--- config.mk ---
export PLATFORM = ihp-sg13g2
export DESIGN_NAME = clock12_timekeeper
export DESIGN_NICKNAME = d
export VERILOG_FILES = /design/src/rtl/clock12_pkg.sv /design/src/rtl/clock12_prescaler.sv /design/src/rtl/clock12_timekeeper.sv
export SDC_FILE = /design/constraint.sdc
export NUM_CORES = 1
export LEC_CHECK = 0
export BUFFER_PORTS_ARGS = -buffer_cell sg13g2_buf_2
export CAP_MARGIN = 40
export CORE_UTILIZATION = 35
export CTS_CLUSTER_DIAMETER = 100
export DETAILED_ROUTE_END_ITERATION = 8
export GPL_TIMING_DRIVEN = 0
export PLACE_DENSITY_LB_ADDON = 0.1
export SYNTH_ARGS = -nofsm -noshare
export SYNTH_HDL_FRONTEND = slang
export SYNTH_SLANG_ARGS = --single-unit
--- constraint.sdc ---
create_clock -name clk -period 3.8 [get_ports clk]
set_clock_uncertainty 0.2 [all_clocks]
set_input_delay 0.95 -clock clk [delete_from_list [all_inputs] [get_ports clk]]
set_output_delay 0.95 -clock clk [all_outputs]
set_load 0.005 [all_outputs]
--- src/rtl/clock12_pkg.sv ---
// Shared constants, load-FSM state type and load-legality helper for the 12-hour timekeeper.
package clock12_pkg;

  localparam logic [5:0] SEC_MAX     = 6'd59;
  localparam logic [5:0] MIN_MAX     = 6'd59;
  localparam logic [3:0] HOUR_MAX    = 4'd12;
  localparam logic [3:0] HOUR_MIN    = 4'd1;
  // Advancing out of this hour crosses noon/midnight and flips the meridiem.
  localparam logic [3:0] HOUR_PRE_12 = 4'd11;

  typedef enum logic {
    StIdle  = 1'b0,
    StApply = 1'b1
  } load_state_e;

  function automatic logic load_legal(input logic [3:0] hour_v, input logic [5:0] min_v);
    return (hour_v >= HOUR_MIN) && (hour_v <= HOUR_MAX) && (min_v <= MIN_MAX);
  endfunction

endpackage

--- src/rtl/clock12_prescaler.sv ---
// Divides accepted tick pulses down to a once-per-second wrap strobe; synchronous clear.
module clock12_prescaler #(
  parameter int unsigned TICKS_PER_SEC = 100
) (
  input  logic clk_i,
  input  logic clr_i,
  input  logic tick_i,
  output logic wrap_o
);

  localparam int unsigned CntW = $clog2(TICKS_PER_SEC);
  localparam logic [CntW-1:0] CntMax = CntW'(TICKS_PER_SEC - 1);

  logic [CntW-1:0] cnt_q, cnt_d;

  // Combinational so the seconds counter advances in the same edge as the wrap.
  assign wrap_o = tick_i && (cnt_q == CntMax);

  always_comb begin
    cnt_d = cnt_q;
    if (clr_i) begin
      cnt_d = '0;
    end else if (tick_i) begin
      cnt_d = wrap_o ? '0 : cnt_q + CntW'(1);
    end
  end

  always_ff @(posedge clk_i) begin
    cnt_q <= cnt_d;
  end

endmodule

--- src/rtl/clock12_timekeeper.sv ---
// 12-hour hh:mm:ss AM/PM timekeeper with a two-state load FSM.
// Optional alarm comparator is compiled in when ALARM_EN is defined.
module clock12_timekeeper
  import clock12_pkg::*;
#(
  parameter int unsigned TICKS_PER_SEC = 100
) (
  input  logic       clk,
  input  logic       reset,
  input  logic       tick,
  input  logic       set_valid,
  output logic       set_ready,
  input  logic [3:0] set_hour,
  input  logic [5:0] set_min,
  input  logic       set_pm,
  output logic [5:0] sec,
  output logic [5:0] min,
  output logic [3:0] hour,
  output logic       pm,
  output logic       sec_pulse,
  output logic       set_err
`ifdef ALARM_EN
  ,
  input  logic [3:0] alarm_hour,
  input  logic [5:0] alarm_min,
  input  logic       alarm_pm,
  input  logic       alarm_arm,
  input  logic       alarm_ack,
  output logic       alarm
`endif
);

  load_state_e state_q, state_d;
  logic [5:0]  sec_q, sec_d, min_q, min_d;
  logic [3:0]  hour_q, hour_d;
  logic        pm_q, pm_d;
  logic        sec_pulse_q, sec_pulse_d;
  logic        set_err_q, set_err_d;
  logic        set_ready_q, set_ready_d;

  logic idle, load_req, accept, reject;
  logic presc_tick, presc_clr, wrap, incr;

  assign idle     = (state_q == StIdle);
  assign load_req = idle && set_valid;
  assign accept   = load_req && load_legal(set_hour, set_min);
  assign reject   = load_req && !load_legal(set_hour, set_min);

  // A same-cycle load discards the tick; APPLY ignores ticks entirely.
  assign presc_tick = tick && idle && !accept;
  assign presc_clr  = reset || accept;
  assign incr       = wrap;

  clock12_prescaler #(
    .TICKS_PER_SEC(TICKS_PER_SEC)
  ) u_prescaler (
    .clk_i (clk),
    .clr_i (presc_clr),
    .tick_i(presc_tick),
    .wrap_o(wrap)
  );

  always_comb begin
    state_d     = state_q;
    sec_d       = sec_q;
    min_d       = min_q;
    hour_d      = hour_q;
    pm_d        = pm_q;
    sec_pulse_d = 1'b0;
    set_err_d   = reject;
    unique case (state_q)
      StIdle: begin
        if (accept) begin
          state_d = StApply;
          hour_d  = set_hour;
          min_d   = set_min;
          pm_d    = set_pm;
          sec_d   = '0;
        end else if (incr) begin
          sec_pulse_d = 1'b1;
          if (sec_q == SEC_MAX) begin
            sec_d = '0;
            if (min_q == MIN_MAX) begin
              min_d = '0;
              if (hour_q == HOUR_MAX) begin
                hour_d = HOUR_MIN;
              end else begin
                hour_d = hour_q + 4'd1;
                if (hour_q == HOUR_PRE_12) pm_d = ~pm_q;
              end
            end else begin
              min_d = min_q + 6'd1;
            end
          end else begin
            sec_d = sec_q + 6'd1;
          end
        end
      end
      StApply: state_d = StIdle;
    endcase
    set_ready_d = (state_d == StIdle);
  end

  always_ff @(posedge clk) begin
    if (reset) begin
      state_q     <= StIdle;
      sec_q       <= '0;
      min_q       <= '0;
      hour_q      <= HOUR_MAX;
      pm_q        <= 1'b0;
      sec_pulse_q <= 1'b0;
      set_err_q   <= 1'b0;
      set_ready_q <= 1'b0;
    end else begin
      state_q     <= state_d;
      sec_q       <= sec_d;
      min_q       <= min_d;
      hour_q      <= hour_d;
      pm_q        <= pm_d;
      sec_pulse_q <= sec_pulse_d;
      set_err_q   <= set_err_d;
      set_ready_q <= set_ready_d;
    end
  end

  assign sec       = sec_q;
  assign min       = min_q;
  assign hour      = hour_q;
  assign pm        = pm_q;
  assign sec_pulse = sec_pulse_q;
  assign set_err   = set_err_q;
  assign set_ready = set_ready_q;

`ifdef ALARM_EN
  logic alarm_q, alarm_d, alarm_hit;

  // Matched against the post-increment time so loads can never fire it.
  assign alarm_hit = incr && alarm_arm && (sec_d == '0) && (hour_d == alarm_hour) &&
                     (min_d == alarm_min) && (pm_d == alarm_pm);

  always_comb begin
    alarm_d = alarm_hit || (alarm_q && !alarm_ack);
  end

  always_ff @(posedge clk) begin
    if (reset) alarm_q <= 1'b0;
    else       alarm_q <= alarm_d;
  end

  assign alarm = alarm_q;
`endif

endmodule
==> results of run 1 <==
kinds of logic (layout without fill, tap and decap cells):
logic type	after synthesis	after routing
other	1	28
DFF	28	28
xor gates and xnor gates	8	8
AOI/OAI and AO/OA	32	32
and+or+nand+nor	99	99
buffers and inverters	20	66
muxes	6	6
metrics by stage:
step	setup slack, ns	util [%]	hold slack, ns	cell area [µm²]
after global placement	1.40	42.1	0.116	3540
after global routing	1.39	43.6	0.148	3660
after floorplan	1.69	-	0.0920	3230
after detailed placement	1.30	42.7	0.111	3590
after CTS	1.51	43.6	0.130	3660
final	1.52	43.6	0.128	3660
cells in the mapped netlist:
cell | n | area [µm²]
dfrbpq_1 | 28 | 1370
nor2_1 | 16 | 116
nand4_1 | 14 | 152
nand3_1 | 13 | 118
nor3_1 | 13 | 118
a21oi_1 | 12 | 109
inv_1 | 11 | 59.9
nand2_1 | 10 | 72.6
o21ai_1 | 10 | 90.7
a221oi_1 | 7 | 102
and2_1 | 6 | 54.4
mux2_1 | 6 | 109
nand2b_1 | 6 | 54.4
buf_1 | 5 | 36.3
xnor2_1 | 5 | 72.6
and3_1 | 3 | 38.1
and4_1 | 3 | 43.5
buf_2 | 3 | 27.2
nor4_1 | 3 | 32.7
or4_1 | 3 | 43.5
xor2_1 | 3 | 43.5
a21o_1 | 2 | 25.4
nor3_2 | 2 | 32.7
or2_1 | 2 | 18.1
or3_1 | 2 | 25.4
a22oi_1 | 1 | 10.8
inv_2 | 1 | 7.26
nand3b_1 | 1 | 12.7
nor2b_1 | 1 | 9.07
nor4_2 | 1 | 21.8
tiehi | 1 | 7.26
per-layer routing:
| layer | track usage [%] | routed length (µm) | up-vias |
|---|---|---|---|
| Metal2 | 13.1 | 3270 | 727 |
| Metal5 | 0 | 0 | - |
| Metal1 | - | - | 847 |
| Metal3 | 9.13 | 2900 | 21 |
| Metal4 | 0 | 78 | 0 |
final timing paths:
check | to | slack (ns) | depth (start not counted)
min reg2reg | u_prescaler.cnt_q[5] | 0.13 | 2
max | hour[1] | 1.52 | 7
min | u_prescaler.cnt_q[5] | 0.13 | 2
max reg2reg | hour[2] | 2.09 | 5
tightest hold or removal path, cell delays in order, from the launching register on:
cell	delay, ns
dfrbpq_1	0.21
a21oi_1	0.05
nor3_1	0.04
state kept, by name (all words and copies together) (netlist names):
name,cells
u_prescaler.cnt_q,7
min,6
sec_pulse,1
state_q,1
set_err,1
sec,6
hour,4
set_ready,1
pm,1
power by group:
group / switching [mW] / internal (mW)
clock: 0.0636 / 0.0488
sequential: 0.00781 / 0.409
combinational: 0.0336 / 0.0235
total: 0.105 / 0.481
layout make-up:
| class | instances | area, µm² |
|---|---|---|
| fill | 562 | 4740 |
| multi-input combinational | 145 | 1530 |
| sequential | 28 | 1370 |
| timing repair buffer | 41 | 359 |
| tie | 28 | 203 |
| clock buffer | 5 | 72.6 |
| inverter | 12 | 67.1 |
| buffer | 8 | 63.5 |
==> reports/metrics.csv, run 1 <==
stage,metric,value,unit
yosys,synth_compound_area_share,11.1,%
clocking,numCtsBuffers,5,
yosys,seq_area_frac_synth,45.2,%
pwr,p_per_area,160,mW/mm²
yosys,ys_types,31,
global_route,grt_pass1_vias,1598,
floorplan,tap_cells,0,
yosys,synth.avg_cell_area,15.6,µm²
pwr,p_leak,302,nW
timing,setup_viol_count_final,0,
yosys,muxShareOfSynthArea,3.59,%
worst_setup_path,cp.arrival,2.16,ns
clocking,clk_pin_slew,0.05,ns
timing,drv_fanout,0,
worst_setup_path,crit_start,set_min[5],
clocking,root_buffer,buf_4,
pwr,total_power,0.586,mW
job,cap_viol_max_count,0,
worst_setup_path,slowest_delay,0.35,ns
routing,first_iter_violations,85,
timing,period_needed,2.28,ns
floorplan,die_y,128,µm
global_route,grt_pass1_wl,9860,µm
routing,ant_nets,0,
place,place_congestion,0.456,
worst_setup_path,path_buf_inv,3,
min_path,hp-class,register to register,
global_route,grt_max_degree,9,
clocking,cts-htree-levels,2,
clocking,clkLatencyLatePin,0.20,ns
worst_setup_path,worstSetupEndpointType,register,
final_layout,drive_gt1_share,17.2,%
final_layout,layout_commonest_cell,buf_2,
timing,hold_viol,0,
routing,first_pass_iters,4,
timing,slew_headroom,82.4,%
floorplan,core_area,0.00840,mm²
yosys,yosysWarnings,1,
place,place.detailed.hpwl,4930,µm
pwr,ir_drop,0.931,mV
routing,vias_per_cell,5.97,
floorplan,boundaryPins,35,
floorplan,rows,24,
clocking,cts_hold_buf,0,
worst_setup_path,worst-setup-path-type,input pin to register,
final_layout,antenna_cells,0,
floorplan,die_w,128,µm
worst_setup_path,cp_cell_sequence,buf_2 > nand4_1 > nand2_1 > buf_1 > buf_1 > nand4_1 > nand3_1,
yosys,synth-seq-cells,28,
timing,worst_pin_slew,0.441,ns
yosys,synth-simple-area-share,31.7,%
timing,fin_crit_sh,60.1,%
final_layout,syn2layout_area_growth,20.7,%
yosys,synth_comb_area_leader,simple AND/OR/NAND/NOR gates,
outcome,status,finished clean,
floorplan,start_util,36.1,%
yosys,synth_xor_area_share,3.83,%
global_route,overflow,0,
global_route,grt_usage,5.45,%
timing,rsz0062_at_grt,false,
final_layout,final_nets,284,
final_layout,stdcell_count,267,
yosys,syn-instance-count,194,
routing,drt-total-wl,6250,µm
floorplan,dieArea,0.0164,mm²
place,dpl.cell_count,262,
worst_setup_path,cp_max_fo,8,
routing,num_vias,1595,
min_path,worstHoldStart,u_prescaler.cnt_q[5],
worst_setup_path,start_kind,input pin,
clocking,clock-sinks,28,
worst_setup_path,worstPathRequired,3.68,ns
worst_setup_path,crit_path_top_delay_cell,nand4_1,
clocking,ctsLongestPathBuffers,2,
place,io_buffers,34,
yosys,synth_area,0.00304,mm²
timing,setup_tns,0,ns
routing,routedWlPerCell,23.4,µm
global_route,antenna_found_initial,0,
timing,max_freq,438,MHz
clocking,cts_setup_buffers,0,
timing,slew_viol_final,0,
worst_setup_path,reg2reg_from,sec[1],
worst_setup_path,cp_top_family,simple AND/OR/NAND/NOR gates,
routing,drcViolationCount,0,
clocking,cts_tree,done,
clocking,postCtsResizedCells,0,
final_layout,mostFrequentLayoutCells,"buf_2, dfrbpq_1, tiehi",
Power figures use the tool's default switching activity.
==> run 2, diff against run 1 <==
--- a/config.mk
+++ b/config.mk
@@ -5,6 +5,7 @@
 export SDC_FILE = /design/constraint.sdc
 export NUM_CORES = 1
 export LEC_CHECK = 0
+export ABC_AREA = 1
 export BUFFER_PORTS_ARGS = -buffer_cell sg13g2_buf_2
 export CAP_MARGIN = 40
 export CORE_UTILIZATION = 35
==> constraint.sdc (replaced) <==
create_clock -name clk -period 2 [get_ports clk]
set_clock_uncertainty 0.2 [all_clocks]
set_input_delay 0.5 -clock clk [delete_from_list [all_inputs] [get_ports clk]]
set_output_delay 0.5 -clock clk [all_outputs]
set_load 0.005 [all_outputs]
==> run 2 against run 1 <==
Global-route usage fell by 0.53 points; worst setup slack got worse by 1.4 ns; core utilization rose by 1.0 points; cell area fell by 4.5%; flip-flop and latch count did not move; combinational power rose by 82%; register-to-register slack got worse by 1.7 ns; synthesized cell count rose by 4.6%; critical path type unchanged; critical endpoint is now min[2]; largest power group unchanged.
==> reports/metrics.csv, run 2 <==
stage,metric,value,unit,change
routing,vias_per_cell,5.13,,-14%
global_route,grt_pass1_wl,8570,µm,-13%
pwr,p_per_area,313,mW/mm²,+95%
yosys,ys_top_cells_by_area,"dfrbpq_1, nor2_1, nand2_1, a21oi_1, o21ai_1",,
worst_setup_path,worst-setup-path-type,input pin to register,,
clocking,clkLatencyLatePin,0.20,ns,about the same
place,place.detailed.hpwl,4260,µm,-14%
clocking,clock-sinks,28,,unchanged
timing,slew_headroom,91.2,%,+8.8 points
yosys,synth-seq-cells,28,,unchanged
timing,worst_slack,0.107,ns,-1.41 ns
global_route,grt_pass1_vias,1482,,-7.3%
worst_setup_path,worstSetupEndpointType,register,,
yosys,yosysWarnings,1,,unchanged
clocking,cts_tree,done,,
floorplan,core_area,0.00785,mm²,-6.6%
clocking,root_buffer,buf_4,,
global_route,grt_max_degree,9,,unchanged
final_layout,layout_commonest_cell,buf_2,,
min_path,min_to,u_prescaler.cnt_q[6],,
floorplan,die_w,126,µm,-2.0%
clocking,ctsLongestPathBuffers,2,,unchanged
final_layout,fin_util,44.6,%,+1.0 points
final_layout,design_area,0.00350,mm²,-4.5%
worst_setup_path,reg2reg_from,state_q,,
timing,slew_viol_final,0,,unchanged
floorplan,die_y,126,µm,-2.0%
timing,period_needed,1.89,ns,
final_layout,syn2layout_area_growth,22.0,%,
final_layout,drive_gt1_share,21.5,%,+4.2 points
worst_setup_path,cp.arrival,1.77,ns,-0.39 ns
floorplan,boundaryPins,35,,unchanged
yosys,synth_area,0.00287,mm²,-5.5%
timing,rsz0062_at_grt,false,,
outcome,status,finished clean,,
place,io_buffers,34,,unchanged
yosys,synth-main-ff-cell,dfrbpq_1,,
clocking,numCtsBuffers,5,,unchanged
global_route,grt_usage,4.92,%,-0.53 points
worst_setup_path,cp_cell_sequence,buf_2 > nor2_2 > nor2_1 > nor2_2 > nand3_1 > buf_4 > buf_2 > o21ai_1 > buf_4 > buf_2 > nand2_2 > inv_4 > buf_8 > buf_2 > nor2_1 > nor3_2,,
final_layout,mostFrequentLayoutCells,"buf_2, nor2_1, dfrbpq_1, tiehi, nand2_1",,
pwr,total_power,1.10,mW,+87%
worst_setup_path,reg2regPathDepth,13,,+8
job,cap_viol_max_count,0,,unchanged
timing,hold_slack,0.107,ns,-0.0201 ns
pwr,p_leak,280,nW,-7.1%
min_path,worstHoldStart,u_prescaler.cnt_q[6],,
yosys,ys_top_cells_by_count,"nor2_1, dfrbpq_1, nand2_1",,
floorplan,tap_cells,0,,unchanged
yosys,syn-instance-count,203,,+4.6%
min_path,hp-class,register to register,,
routing,num_vias,1411,,-12%
clocking,cts-htree-levels,2,,unchanged
floorplan,dieArea,0.0158,mm²,-4.0%
routing,first_pass_iters,4,,unchanged
floorplan,rows,23,,-4.2%
place,place_congestion,0.505,,+11%
yosys,seq_area_frac_synth,47.8,%,+2.6 points
yosys,synth.avg_cell_area,14.1,µm²,-9.7%
routing,first_iter_violations,53,,-38%
worst_setup_path,crit_path_top_delay_cell,buf_2,,
yosys,yosysTopAreaCell,dfrbpq_1,,
yosys,synth.most_common_cell,nor2_1,,
clocking,cts_hold_buf,0,,unchanged
routing,routedWlPerCell,19.4,µm,-17%
global_route,antenna_found_initial,0,,unchanged
min_path,whs_path_depth,2,,unchanged
clocking,clk_pin_slew,0.05,ns,about the same
worst_setup_path,slowest_delay,0.12,ns,-0.23 ns
routing,ant_nets,0,,unchanged
timing,hold_viol,0,,unchanged
worst_setup_path,cp_common_cell,buf_2,,
worst_setup_path,cp_max_fo,8,,unchanged
floorplan,start_util,36.6,%,+0.45 points
final_layout,antenna_cells,0,,unchanged
worst_setup_path,r2r_slack,0.35,ns,-1.74 ns
worst_setup_path,r2r_end,min[2],,
worst_setup_path,worstPathRequired,1.88,ns,-1.80 ns
timing,drv_fanout,0,,unchanged
pwr,ir_drop,3.54,mV,+280%
final_layout,largest_reg_flops,7,,unchanged
place,pre_cts_slack,-0.335,ns,-1.63 ns
timing,fin_crit_sh,94.7,%,
timing,max_freq,528,MHz,
worst_setup_path,start_kind,input pin,,
final_layout,final_nets,292,,+2.8%
yosys,synth_top_area_share,47.8,%,+2.6 points
routing,drt-total-wl,5340,µm,-15%
place,post_dp_cell_area,0.00341,mm²,-5.1%
yosys,ys_types,28,,-9.7%
routing,drcViolationCount,0,,unchanged
timing,worst_pin_slew,0.219,ns,-0.222 ns
final_layout,top_register,u_prescaler.cnt_q,,
timing,setup_viol_count_final,0,,unchanged
global_route,overflow,0,,unchanged
## run 2: cell types whose count changed in the layout (fill, tap and decap cells not counted), sizes merged, moves of 6 or more
| cell | change |
|---|---|
| nand4 | -12 |
| nand2 | +18 |
| nor2 | +18 |
| nor2b | +8 |
| a221oi | -7 |
| mux2 | -6 |
| inv | +9 |
| a21oi | +8 |
## run 2: worst max path at each step
stage,startpoint,end,slack [ns],cells after the start
6_report,set_hour[1],min[2],0.11,16
3_3_place_gp,set_hour[1],min[2],0.15,13
2_1_floorplan,set_hour[1],min[2],0.37,12
3_5_place_dp,set_min[3],min[2],-0.34,16
4_1_cts,set_min[3],sec[3],0.008,15
5_1_grt,set_min[2],min[2],0.01,16
## run 2: kinds of logic (layout without fill, tap and decap cells)
logic type | count (synthesis) | after routing | synth area share (%)
DFF | 28 | 28 | 47.8
buffers and inverters | 27 | 72 | 7.02
xor gates and xnor gates | 4 | 4 | 2.02
other | 1 | 28 | 0.253
and+or+nand+nor | 104 | 104 | 30.3
AOI/OAI and AO/OA | 39 | 39 | 12.6
## run 2: layer usage
metal / vias to the layer above / track usage (%) / wire (µm)
Metal5: - / 0 / 0
Metal4: 0 / 0 / 17
Metal3: 4 / 8.37 / 2450
Metal2: 603 / 11.7 / 2870
Metal1: 804 / - / -
## run 2: through the flow
| step | cells | TNS (ns) |
|---|---|---|
| final | 275 | 0 |
| after global routing | 275 | 0 |
| after CTS | 275 | 0 |
| after detailed placement | 269 | -2.79 |
| after global placement | 264 | 0 |
| after floorplan | 230 | 0 |
## run 2: power by group
part | switching (mW) | internal, mW | total, mW
Sequential | 0.00853 | 0.767 | 0.776
Clock | 0.122 | 0.0928 | 0.215
Combinational | 0.0593 | 0.0449 | 0.104
Total | 0.190 | 0.905 | 1.10
## run 2: critical path, delay by kind of cell
family | cells | cell delay, ns
buf+inv | 8 | 0.74
simple gates | 7 | 0.48
compound gates | 1 | 0.06
## run 2: layout make-up
| type | instances | area, µm² |
|---|---|---|
| multi-input combinational | 147 | 1290 |
| sequential | 28 | 1370 |
| inverter | 21 | 123 |
| timing repair buffer | 40 | 359 |
| clock buffer | 5 | 72.6 |
| fill | 515 | 4350 |
| tie | 28 | 203 |
| buffer | 6 | 78.0 |
## run 2: timing repair
item                       CTS  global route
setup buffers                1             0
cloned                       0             0
setup endpoints to repair    5            12
pin swaps                    1             0
gates resized for setup      2             3
